<file path="config.mk">
export PLATFORM = asap7
export DESIGN_NAME = hex_digit_counter
export DESIGN_NICKNAME = d
export VERILOG_FILES = /design/src/rtl/hex_disp_pkg.sv /design/src/rtl/hex_digit_cell.sv /design/src/rtl/hex_digit_counter.sv
export SDC_FILE = /design/constraint.sdc
export NUM_CORES = 1
export LEC_CHECK = 0
export BUFFER_PORTS_ARGS = -buffer_cell BUFx2_ASAP7_75t_R
export CAP_MARGIN = 20
export CELL_PAD_IN_SITES_DETAIL_PLACEMENT = 1
export CELL_PAD_IN_SITES_GLOBAL_PLACEMENT = 2
export CORE_ASPECT_RATIO = 0.8
export CORE_MARGIN = 1
export CORE_UTILIZATION = 38
export CORNER = BC
export DETAILED_ROUTE_END_ITERATION = 10
export PLACE_DENSITY = 0.82
export SKIP_LAST_GASP = 1
export SLEW_MARGIN = 0
export SYNTH_ARGS = -nofsm -noshare
export SYNTH_HDL_FRONTEND = slang
export SYNTH_SLANG_ARGS = --single-unit
</file>
<file path="constraint.sdc">
# times in ps, capacitances in fF
create_clock -name clk -period 269 [get_ports clk]
set_input_delay 13.45 -clock clk [delete_from_list [all_inputs] [get_ports clk]]
set_output_delay 13.45 -clock clk [all_outputs]
set_load 0.5 [all_outputs]
</file>
<file path="src/rtl/hex_disp_pkg.sv">
// Shared types and constants for the hex display counter slice.
package hex_disp_pkg;

    localparam int unsigned DIGIT_W = 4;

    localparam logic [DIGIT_W-1:0] DIGIT_MAX = 4'hF;
    localparam logic [DIGIT_W-1:0] DIGIT_MIN = 4'h0;

    typedef enum logic [0:0] {
        ST_STOP = 1'b0,
        ST_RUN  = 1'b1
    } state_t;

endpackage

</file>
<file path="src/rtl/hex_digit_cell.sv">
// One 4-bit hex digit with load, up/down step and ripple carry/borrow.
module hex_digit_cell
    import hex_disp_pkg::*;
(
    input  logic               clk,
    input  logic               rst,
    input  logic               load,
    input  logic [DIGIT_W-1:0] load_val,
    input  logic               en,
    input  logic               cin,
    input  logic               up,
    output logic [DIGIT_W-1:0] digit,
    output logic               cout_c
);

    // Carry (up) or borrow (down) leaves this digit only when it rolls over.
    always_comb begin
        cout_c = 1'b0;
        if (en && cin) begin
            cout_c = up ? (digit == DIGIT_MAX) : (digit == DIGIT_MIN);
        end
    end

    // Digit register: load beats a step; a step only moves the digit when the lower digits roll.
    always_ff @(posedge clk) begin
        if (rst) begin
            digit <= DIGIT_MIN;
        end else if (load) begin
            digit <= load_val;
        end else if (en && cin) begin
            digit <= up ? digit + DIGIT_W'(1) : digit - DIGIT_W'(1);
        end
    end

endmodule

</file>
<file path="src/rtl/hex_digit_counter.sv">
// Multi-digit hex up/down counter with run/stop control and a step prescaler.
module hex_digit_counter
    import hex_disp_pkg::*;
#(
    parameter int unsigned DIGITS   = 4,
    parameter int unsigned PRESCALE = 50000000,
    parameter int unsigned PS_W     = 26
) (
    input  logic                  clk,
    input  logic                  rst,
    input  logic                  iStart,
    input  logic                  iStop,
    input  logic                  iUp,
    input  logic                  iLoad,
    input  logic [4*DIGITS-1:0]   iLoadVal,
    output logic [4*DIGITS-1:0]   oDigits,
    output logic                  oRun,
    output logic                  oWrap
);

    localparam logic [PS_W-1:0] PS_LAST = PS_W'(PRESCALE - 1);

    state_t            state_q;
    state_t            state_d;
    logic [PS_W-1:0]   ps_q;
    logic              step_c;
    logic              step_en_c;
    logic [DIGITS:0]   carry_c;

    // Next-state logic: a stop request always wins over a start request.
    always_comb begin
        state_d = state_q;
        case (state_q)
            ST_STOP: if (iStart && !iStop) state_d = ST_RUN;
            ST_RUN:  if (iStop)            state_d = ST_STOP;
        endcase
    end

    // State register.
    always_ff @(posedge clk) begin
        if (rst) begin
            state_q <= ST_STOP;
        end else begin
            state_q <= state_d;
        end
    end

    assign oRun = (state_q == ST_RUN);

    // A step fires on the last prescaler count while running; a load discards it.
    assign step_c    = (state_q == ST_RUN) && (ps_q == PS_LAST);
    assign step_en_c = step_c && !iLoad;

    // Prescaler: counts only in RUN, holds in STOP, restarts on load or step.
    always_ff @(posedge clk) begin
        if (rst) begin
            ps_q <= '0;
        end else if (iLoad || step_c) begin
            ps_q <= '0;
        end else if (state_q == ST_RUN) begin
            ps_q <= ps_q + PS_W'(1);
        end
    end

    // Digit chain: digit 0 always sees an incoming carry so it moves on every step.
    assign carry_c[0] = 1'b1;

    for (genvar k = 0; k < int'(DIGITS); k++) begin : g_digit
        hex_digit_cell u_cell (
            .clk      (clk),
            .rst      (rst),
            .load     (iLoad),
            .load_val (iLoadVal[4*k +: 4]),
            .en       (step_en_c),
            .cin      (carry_c[k]),
            .up       (iUp),
            .digit    (oDigits[4*k +: 4]),
            .cout_c   (carry_c[k+1])
        );
    end

    // Wrap pulse: carry/borrow out of the top digit, registered alongside the wrapped value.
    always_ff @(posedge clk) begin
        if (rst) begin
            oWrap <= 1'b0;
        end else begin
            oWrap <= step_en_c && carry_c[DIGITS];
        end
    end

endmodule

</file>
==> flow_summary.ini, run 1 <==
[layout]
final_cell_area_sq_um = 43.5
multi_input_area_sq_um = 21.6
regArea_sq_um = 12.8
fillers = 625
area_growth_pct = 17.8
fin_nets = 374
insertedDiodeCount = 0
drive_above_1_share = 0.395
fin_util = 0.459

[hold_path]
hold_path.startpoint = iLoadVal[14]
hold_path_depth = 3
holdPathEnd = g_digit[3].u_cell.digit[2]$_SDFFE_PP0P_
min_path_type = input port to flop

[timing]
tightest_slew_ps = 94.8
slew_headroom = 0.704
finalMaxSlewViolations = 0
fin_skew_ps = 2.62
fin_crit_ps = 249
hold_viol_final = 0
finalSetupTns_ps = 0
fmax_ghz = 4.02
finalCritPeriodShare = 0.925
rsz0062_at_grt = no
final-setup-viol-count = 0

[place]
gp_congestion = 0.538
dpl_cell_area_sq_um = 41.5
portBuffers = 39
dpl.hpwl_microns = 572

[cts]
clock-sinks = 44
clock_latency_ps = 43
cts-root-buf = BUFx4
cts_tree = done
cts_resized = 0
cts_max_level = 2
cts_made_buffers = 5
cts_setup_buffers = 0
clock_path_buffers = 2
clkTransAtPathRegs_ps = 21

[critical_path]
crit_type = flop to flop
reg2reg_slack_ps = 20
slowest_delay_ps = 46
path_max_fanout = 6
r2r_end = g_digit[0].u_cell.digit[0]$_SDFFE_PP0P_
r2r-start = ps_q[3]$_SDFFE_PP0P_
r2r_cells = 8
endpoint_kind = flop
cp_slowest_cell = DFFHQNx1
start_kind = flop
crit_chain = OR4x2 -> OR3x2 -> OR5x1 -> BUFx3 -> XNOR2x2 -> OA21x2 -> NOR2x1 -> BUFx2
worst-endpoint-required_ps = 306
arrival_ps = 286

[run_status]
status = finished clean

[power_and_ir_drop]
ir_worst_vdd_mv = 5.06
power.share.clock = 0.298
pwr-share-comb = 0.180
internal-power_uw = 365
p_leak_nw = 27.3
powerDensity_mw_per_mm2 = 11500
p_sw_uw = 133
sw_frac_of_total = 0.268
seq_power_share = 0.522

[die]
core_sq_um = 94.7
io_pins = 40
start_util = 0.389
die_h_microns = 10.8
die_area_sq_um = 141
core.rowCount = 32
chipWidth_microns = 13.0

[drt]
drc = 0
wire_per_inst_microns = 1.86
wirelength_microns = 767
antenna_left = 0
num_vias = 2769
drt_iter0_drc = 70
firstDrtPassIters = 3
via_per_inst = 6.70

[synthesis]
async_flop_share = 0
ys_ff_latch = 44
synth_area_leaders = DFFHQNx1, AND3x1, NAND2x1
synth_top_area_cell = DFFHQNx1
yosys_warnings = 1
ys_types = 37
syn_nets = 313
seq_area_frac_synth = 0.348
ys.flop_type = DFFHQNx1
syn_area_sq_um = 36.9
synthTopCellsByCount = DFFHQNx1, INVx1, AND3x1
synth_most_common_cell = DFFHQNx1
synth.avg_cell_area_sq_um = 0.129
synth.top_cell.area_share = 0.348
syn_inst = 287

[run]
drv_cap = 0

[grt]
grt-ovfl-total = 0
grt_max_degree = 27
first_global_vias = 2732
grt_pass1_wl_microns = 1270
grt.total_usage = 0.0713
power groups by stage:
stage               clock network (mW)  logic [mW]  registers, mW
floorplan                            0      0.0652          0.268
global placement                     0      0.0838          0.269
detailed placement                   0      0.0845          0.269
CTS                              0.151      0.0896          0.260
global route                     0.158      0.0943          0.260
finish                           0.148      0.0894          0.260
worst max-delay path, delay by kind of cell, from the launching register on:
kind / cells / cell delay, ps
AND/OR/NAND/NOR: 4 / 121
flip-flops: 1 / 46
buffers and inverters: 2 / 37
XOR/XNOR: 1 / 19
AO/OA/AOI/OAI: 1 / 17
layer usage:
layer,GRT usage,wire length [microns]
M4,0.0244,54
M5,0.0183,24
M2,0.177,349
M7,0,0
M6,0,0
M3,0.129,338
layout by cell type (no fill, tap or decap), types with 2 or more instances in the layout:
cell,count
AO221x1,2
XNOR2x2,10
AOI21x1,3
BUFx3,9
OR2x2,6
BUFx4f,2
OR3x2,2
AND4x1,6
OR4x2,4
AND3x1,21
NAND2x1,20
FAx1,4
BUFx2,55
OR4x1,12
AO21x1,4
AND2x2,14
BUFx4,5
OR3x1,20
INVx1,31
OA21x2,7
OR5x1,7
OAI21x1,13
XOR2x2,7
AND5x1,3
OR2x4,2
DFFHQNx1,44
OA211x2,7
NOR2x1,17
sequential cells by signal, indices dropped and copies added, names as in the netlist:
| name | flops |
|---|---|
| ps_q | 26 |
| oRun | 1 |
| g_digit.u_cell.digit | 16 |
| oWrap | 1 |
timing repair:
item                                   in CTS  in global routing
endpoints found under the hold margin      10                  0
hold buffers                               16                  0
setup endpoints to repair                   0                  0
through the flow:
stage	hold WS [ps]	setup slack, ps	cells	power [mW]
4_1_cts	1.60	19.6	413	0.501
3_5_place_dp	29.8	22.0	389	0.354
2_1_floorplan	16.5	30.3	287	0.333
3_3_place_gp	29.9	27.0	389	0.353
5_1_grt	2.36	11.7	413	0.513
6_report	2.11	20.1	413	0.498
worst max path at each step:
| stage | cells after the start | slack [ps] | start | endpoint |
|---|---|---|---|---|
| 2_1_floorplan | 7 | 30 | oRun$_SDFF_PP0_ | ps_q[22]$_SDFFE_PP0P_ |
| 3_3_place_gp | 6 | 27 | ps_q[10]$_SDFFE_PP0P_ | ps_q[22]$_SDFFE_PP0P_ |
| 3_5_place_dp | 6 | 22 | ps_q[10]$_SDFFE_PP0P_ | ps_q[22]$_SDFFE_PP0P_ |
| 4_1_cts | 8 | 20 | ps_q[3]$_SDFFE_PP0P_ | g_digit[0].u_cell.digit[0]$_SDFFE_PP0P_ |
| 5_1_grt | 8 | 12 | ps_q[3]$_SDFFE_PP0P_ | g_digit[0].u_cell.digit[0]$_SDFFE_PP0P_ |
| 6_report | 8 | 20 | ps_q[3]$_SDFFE_PP0P_ | g_digit[0].u_cell.digit[0]$_SDFFE_PP0P_ |
layout make-up:
class	count	share of cell area
tap	64	0.0429
inverter	32	0.0325
timing repair buffer	65	0.114
sequential	44	0.295
clock buffer	7	0.0171
multi-input combinational	200	0.497
clock inverter	1	0.00168
logic make-up after synthesis:
family          Yosys count  share of synthesized area
simple gates            138                      0.357
flops                    44                      0.348
buf+inv                  43                     0.0668
xor+xnor                 18                     0.0787
fa+ha+maj                 4                     0.0221
compound gates           40                      0.128
Power figures use the tool's default switching activity.
==> inputs of run 2 (changes only) <==
--- a/config.mk
+++ b/config.mk
@@ -10,7 +10,7 @@
 export CELL_PAD_IN_SITES_DETAIL_PLACEMENT = 1
 export CELL_PAD_IN_SITES_GLOBAL_PLACEMENT = 2
 export CORE_ASPECT_RATIO = 0.8
-export CORE_MARGIN = 1
+export CORE_MARGIN = 3
 export CORE_UTILIZATION = 38
 export CORNER = BC
 export DETAILED_ROUTE_END_ITERATION = 10
==> run 2 against run 1 <==
Effect of this change: cell count decreased by 0.24%; critical path type unchanged; first-iteration DRC count decreased by 31%; fmax decreased by 0.56%; setup slack got worse by 1.4 ps; flip-flop and latch count unchanged; die area increased by 79%.
==> flow_summary.ini, run 2 (synthesis gave the netlist of run 1 again) <==
[cts]
cts_tree = done
clock_latency_ps = 43
cts_made_buffers = 5
cts-root-buf = BUFx4
cts_resized = 0
cts_setup_buffers = 0
ctsHoldBuffers = 16
clkTransAtPathRegs_ps = 20
clock-sinks = 44
cts_max_level = 2
clock_path_buffers = 2

[grt]
grt_max_degree = 27
grt.total_usage = 0.0416
first_global_vias = 2684
grt-ovfl-total = 0
grt_pass1_wl_microns = 1350

[critical_path]
endpoint = g_digit[0].u_cell.digit[0]$_SDFFE_PP0P_
r2r_cells = 8
crit_type = flop to flop
startpoint = ps_q[3]$_SDFFE_PP0P_
r2r_end = g_digit[0].u_cell.digit[0]$_SDFFE_PP0P_
arrival_ps = 287
path_max_fanout = 6
reg2reg_slack_ps = 19
start_kind = flop
worst-endpoint-required_ps = 306
endpoint_kind = flop
r2r-start = ps_q[3]$_SDFFE_PP0P_

[drt]
wire_per_inst_microns = 2.10
drc = 0
wl_m2_microns = 386
via_per_inst = 6.82
num_vias = 2808
wl_m4_microns = 87
antenna_left = 0
firstDrtPassIters = 4
wirelength_microns = 867
wl_m3_microns = 356
drt_iter0_drc = 48

[layout]
fin_cells = 412
drive_above_1_share = 0.397
largest_reg_flops = 26
top_register = ps_q
reg.largest.list = ps_q (26), g_digit.u_cell.digit (16)
insertedDiodeCount = 0
area_growth_pct = 17.8
layout_commonest_cell = BUFx2
layout_common_cells = BUFx2, DFFHQNx1, INVx1, AND3x1
fillers = 627
fin_nets = 376

[die]
core.rowCount = 31
core_sq_um = 91.8
chipWidth_microns = 17.0
io_pins = 40
die_h_microns = 14.8
start_util = 0.402
die_area_sq_um = 252

[timing]
fin_skew_ps = 3.42
finalMaxSlewViolations = 0
fmax_ghz = 3.99
slew_headroom = 0.712
rsz0062_at_grt = no
fin_crit_ps = 250
finalSetupTns_ps = 0
finalCritPeriodShare = 0.931
tightest_slew_ps = 92.1
fin_hold_ws_ps = 2.20
hold_viol_final = 0
final-setup-viol-count = 0

[place]
portBuffers = 39
gp_congestion = 0.529
dp.cells = 389
dpl.hpwl_microns = 664

[hold_path]
min_path_type = input port to flop

[power_and_ir_drop]
seq_power_share = 0.527
internal-power_uw = 362
powerDensity_mw_per_mm2 = 11300
p_sw_uw = 130
p_total_uw = 492
pwr-share-comb = 0.182
power.share.clock = 0.291
p_leak_nw = 27.6
ir_worst_vdd_mv = 4.82
sw_frac_of_total = 0.264

[run_status]
status = finished clean

[run]
drv_cap = 0
## run 2: routing by layer
layer | global-route usage | part of all wire
M4 | 0.0213 | 0.10
M3 | 0.0694 | 0.41
M6 | 0 | 0
M5 | 0.0124 | 0.043
M2 | 0.101 | 0.45
M7 | 0 | 0
## run 2: area by class of cell
type                            instances  area [sq um]  area share
Inverter                               32          1.41      0.0326
Tap cell                               62          1.81      0.0416
Clock buffer                            7         0.744      0.0171
Sequential cell                        44          12.8       0.295
Timing Repair Buffer                   67          5.06       0.116
Multi-Input combinational cell        200          21.6       0.497
## run 2: metrics by stage
step                setup slack, ps   util  area (sq um)
floorplan                      30.3      -          36.9
global placement               24.2  0.453          41.5
detailed placement             21.5  0.453          41.5
CTS                            19.6  0.474          43.4
global route                   9.69  0.474          43.4
finish                         18.7  0.474          43.4
## run 2: how the worst min path moves through the flow
stage	startpoint	endpoint	slack (ps)	cells past startpoint
finish	rst	g_digit[1].u_cell.digit[1]$_SDFFE_PP0P_	2	3
floorplan	iLoadVal[4]	g_digit[1].u_cell.digit[0]$_SDFFE_PP0P_	17	2
CTS	rst	g_digit[1].u_cell.digit[0]$_SDFFE_PP0P_	0.9	3
detailed placement	iLoadVal[5]	g_digit[1].u_cell.digit[1]$_SDFFE_PP0P_	30	3
global route	rst	g_digit[1].u_cell.digit[0]$_SDFFE_PP0P_	2	3
global placement	iLoadVal[4]	g_digit[1].u_cell.digit[0]$_SDFFE_PP0P_	29	3
## run 2: power groups by stage
stage | Clock (mW) | Sequential [mW] | Combinational (mW)
2_1_floorplan | 0 | 0.268 | 0.0652
3_3_place_gp | 0 | 0.269 | 0.0847
3_5_place_dp | 0 | 0.269 | 0.0852
4_1_cts | 0.145 | 0.260 | 0.0905
5_1_grt | 0.154 | 0.260 | 0.0950
6_report | 0.143 | 0.259 | 0.0898
## run 2: worst max-delay path, cell delays in order (launching register included)
cell	delay, ps
DFFHQNx1	46
OR4x2	39
OR3x2	31
OR5x1	46
BUFx3	24
XNOR2x2	19
OA21x2	17
NOR2x1	7
BUFx2	14
==> inputs of run 3 (changes only) <==
--- a/config.mk
+++ b/config.mk
@@ -14,9 +14,8 @@
 export CORE_UTILIZATION = 38
 export CORNER = BC
 export DETAILED_ROUTE_END_ITERATION = 10
-export PLACE_DENSITY = 0.82
+export PLACE_DENSITY_LB_ADDON = 0.1
 export SKIP_LAST_GASP = 1
-export SLEW_MARGIN = 0
 export SYNTH_ARGS = -nofsm -noshare
 export SYNTH_HDL_FRONTEND = slang
 export SYNTH_SLANG_ARGS = --single-unit
==> run 3 against run 2 <==
Effect of this change: total power is 0.29% higher; cell count stayed put; critical path type unchanged; critical path depth stayed put; worst hold slack better by 1.0 ps; clock power hardly changed; design area hardly changed; combinational power hardly changed; non-clock buffer count stayed put; register-to-register slack hardly changed; largest power group unchanged.
==> flow_summary.ini, run 3 (synthesis gave the netlist of run 1 again) <==
[run_status]
status = finished clean

[die]
core_sq_um = 91.8
core.rowCount = 31
start_util = 0.402
die_h_microns = 14.8
io_pins = 40
chipWidth_microns = 17.0
die_area_sq_um = 252

[power_and_ir_drop]
ir_worst_vdd_mv = 4.46
p_leak_nw = 27.5
p_total_uw = 494
powerDensity_mw_per_mm2 = 11400

[timing]
fmax_ghz = 4.00
finalMaxSlewViolations = 0
layout_setup_ws_ps = 18.7
tightest_slew_ps = 96.7
final-setup-viol-count = 0
fin_skew_ps = 2.61
hold_viol_final = 0
finalSetupTns_ps = 0
slew_headroom = 0.698
fin_crit_ps = 250
rsz0062_at_grt = no
finalCritPeriodShare = 0.930

[place]
dpl.hpwl_microns = 647
portBuffers = 39
dp_slack_ps = 21.1
gp_congestion = 0.530

[critical_path]
path_max_fanout = 6
start_kind = flop
arrival_ps = 287
startpoint = ps_q[3]$_SDFFE_PP0P_
crit_type = flop to flop
worst-endpoint-required_ps = 306
endpoint_kind = flop
r2r-start = ps_q[3]$_SDFFE_PP0P_

[cts]
cts_setup_buffers = 0
clock_path_buffers = 2
clkTransAtPathRegs_ps = 19
cts_max_level = 2
cts_made_buffers = 5
cts_tree = done
clock-sinks = 44
clock_latency_ps = 43
cts_resized = 0
cts-root-buf = BUFx4

[grt]
grt_pass1_wl_microns = 1320
first_global_vias = 2657
grt_max_degree = 27
grt.total_usage = 0.0411
grt-ovfl-total = 0

[layout]
reg.largest.list = ps_q (26), g_digit.u_cell.digit (16)
fillers = 638
fin_nets = 376
top_register = ps_q
drive_above_1_share = 0.397
largest_reg_flops = 26
insertedDiodeCount = 0
layout_commonest_cell = BUFx2
layout_common_cells = BUFx2, DFFHQNx1, INVx1, AND3x1
area_growth_pct = 17.7

[drt]
wirelength_microns = 851
wl_m3_microns = 351
wire_per_inst_microns = 2.07
wl_m2_microns = 395
drt_iter0_drc = 64
wl_m4_microns = 69
antenna_left = 0
via_per_inst = 6.61
drc = 0
num_vias = 2723
firstDrtPassIters = 2

[hold_path]
hold_path.startpoint = rst
min_path_type = input port to flop

[run]
drv_cap = 0
==> run 3: changes by cell type in the layout (fill, tap and decap cells not counted) <==
cell   change
BUFx3      -1
BUFx2      +1
==> run 3: routing by layer <==
metal	global-route usage	vias to the layer above	share of wire
M1	-	1113	-
M2	0.0963	1485	0.46
M3	0.0710	96	0.41
M4	0.0206	29	0.081
M5	0.0129	0	0.042
M6	0	0	0
M7	0	-	0
==> run 3: repair_timing <==
item	in CTS	in global routing
endpoints found under the setup margin	0	0
hold buffers	17	0
hold endpoints to repair	10	0
==> run 3: path summary, 6_finish.rpt <==
path | to | slack (ps) | depth (start not counted)
worst max register to register | g_digit[0].u_cell.digit[0]$_SDFFE_PP0P_ | 19 | 8
worst min-delay path | g_digit[1].u_cell.digit[0]$_SDFFE_PP0P_ | 3 | 3
worst max-delay path | g_digit[0].u_cell.digit[0]$_SDFFE_PP0P_ | 19 | 8
worst min register to register | ps_q[24]$_SDFFE_PP0P_ | 42 | 1
==> run 3: power breakdown <==
group	total, mW	internal [mW]	switching (mW)
sequential	0.260	0.253	0.00694
combinational	0.0898	0.0473	0.0425
clock	0.144	0.0627	0.0816
==> run 3: cell type report <==
type	instances	area, sq um	share of cell area
Tap cell	62	1.81	0.0416
Timing Repair Buffer	67	5.04	0.116
Multi-Input combinational cell	200	21.6	0.497
Clock buffer	7	0.744	0.0171
Sequential cell	44	12.8	0.295
Inverter	32	1.41	0.0326
==> run 3: critical path, cell delays in order (launching register included) <==
cell,delay [ps]
DFFHQNx1,47
OR4x2,39
OR3x2,31
OR5x1,45
BUFx3,24
XNOR2x2,19
OA21x2,17
NOR2x1,7
BUFx2,14
==> run 3: stage by stage <==
step	area, sq um	utilization	cells	hold WS (ps)
floorplan	36.9	-	287	16.5
global placement	41.5	0.452	388	29.4
detailed placement	41.5	0.452	388	30.3
CTS	43.4	0.473	412	0.511
global route	43.4	0.473	412	2.11
finish	43.4	0.473	412	3.22
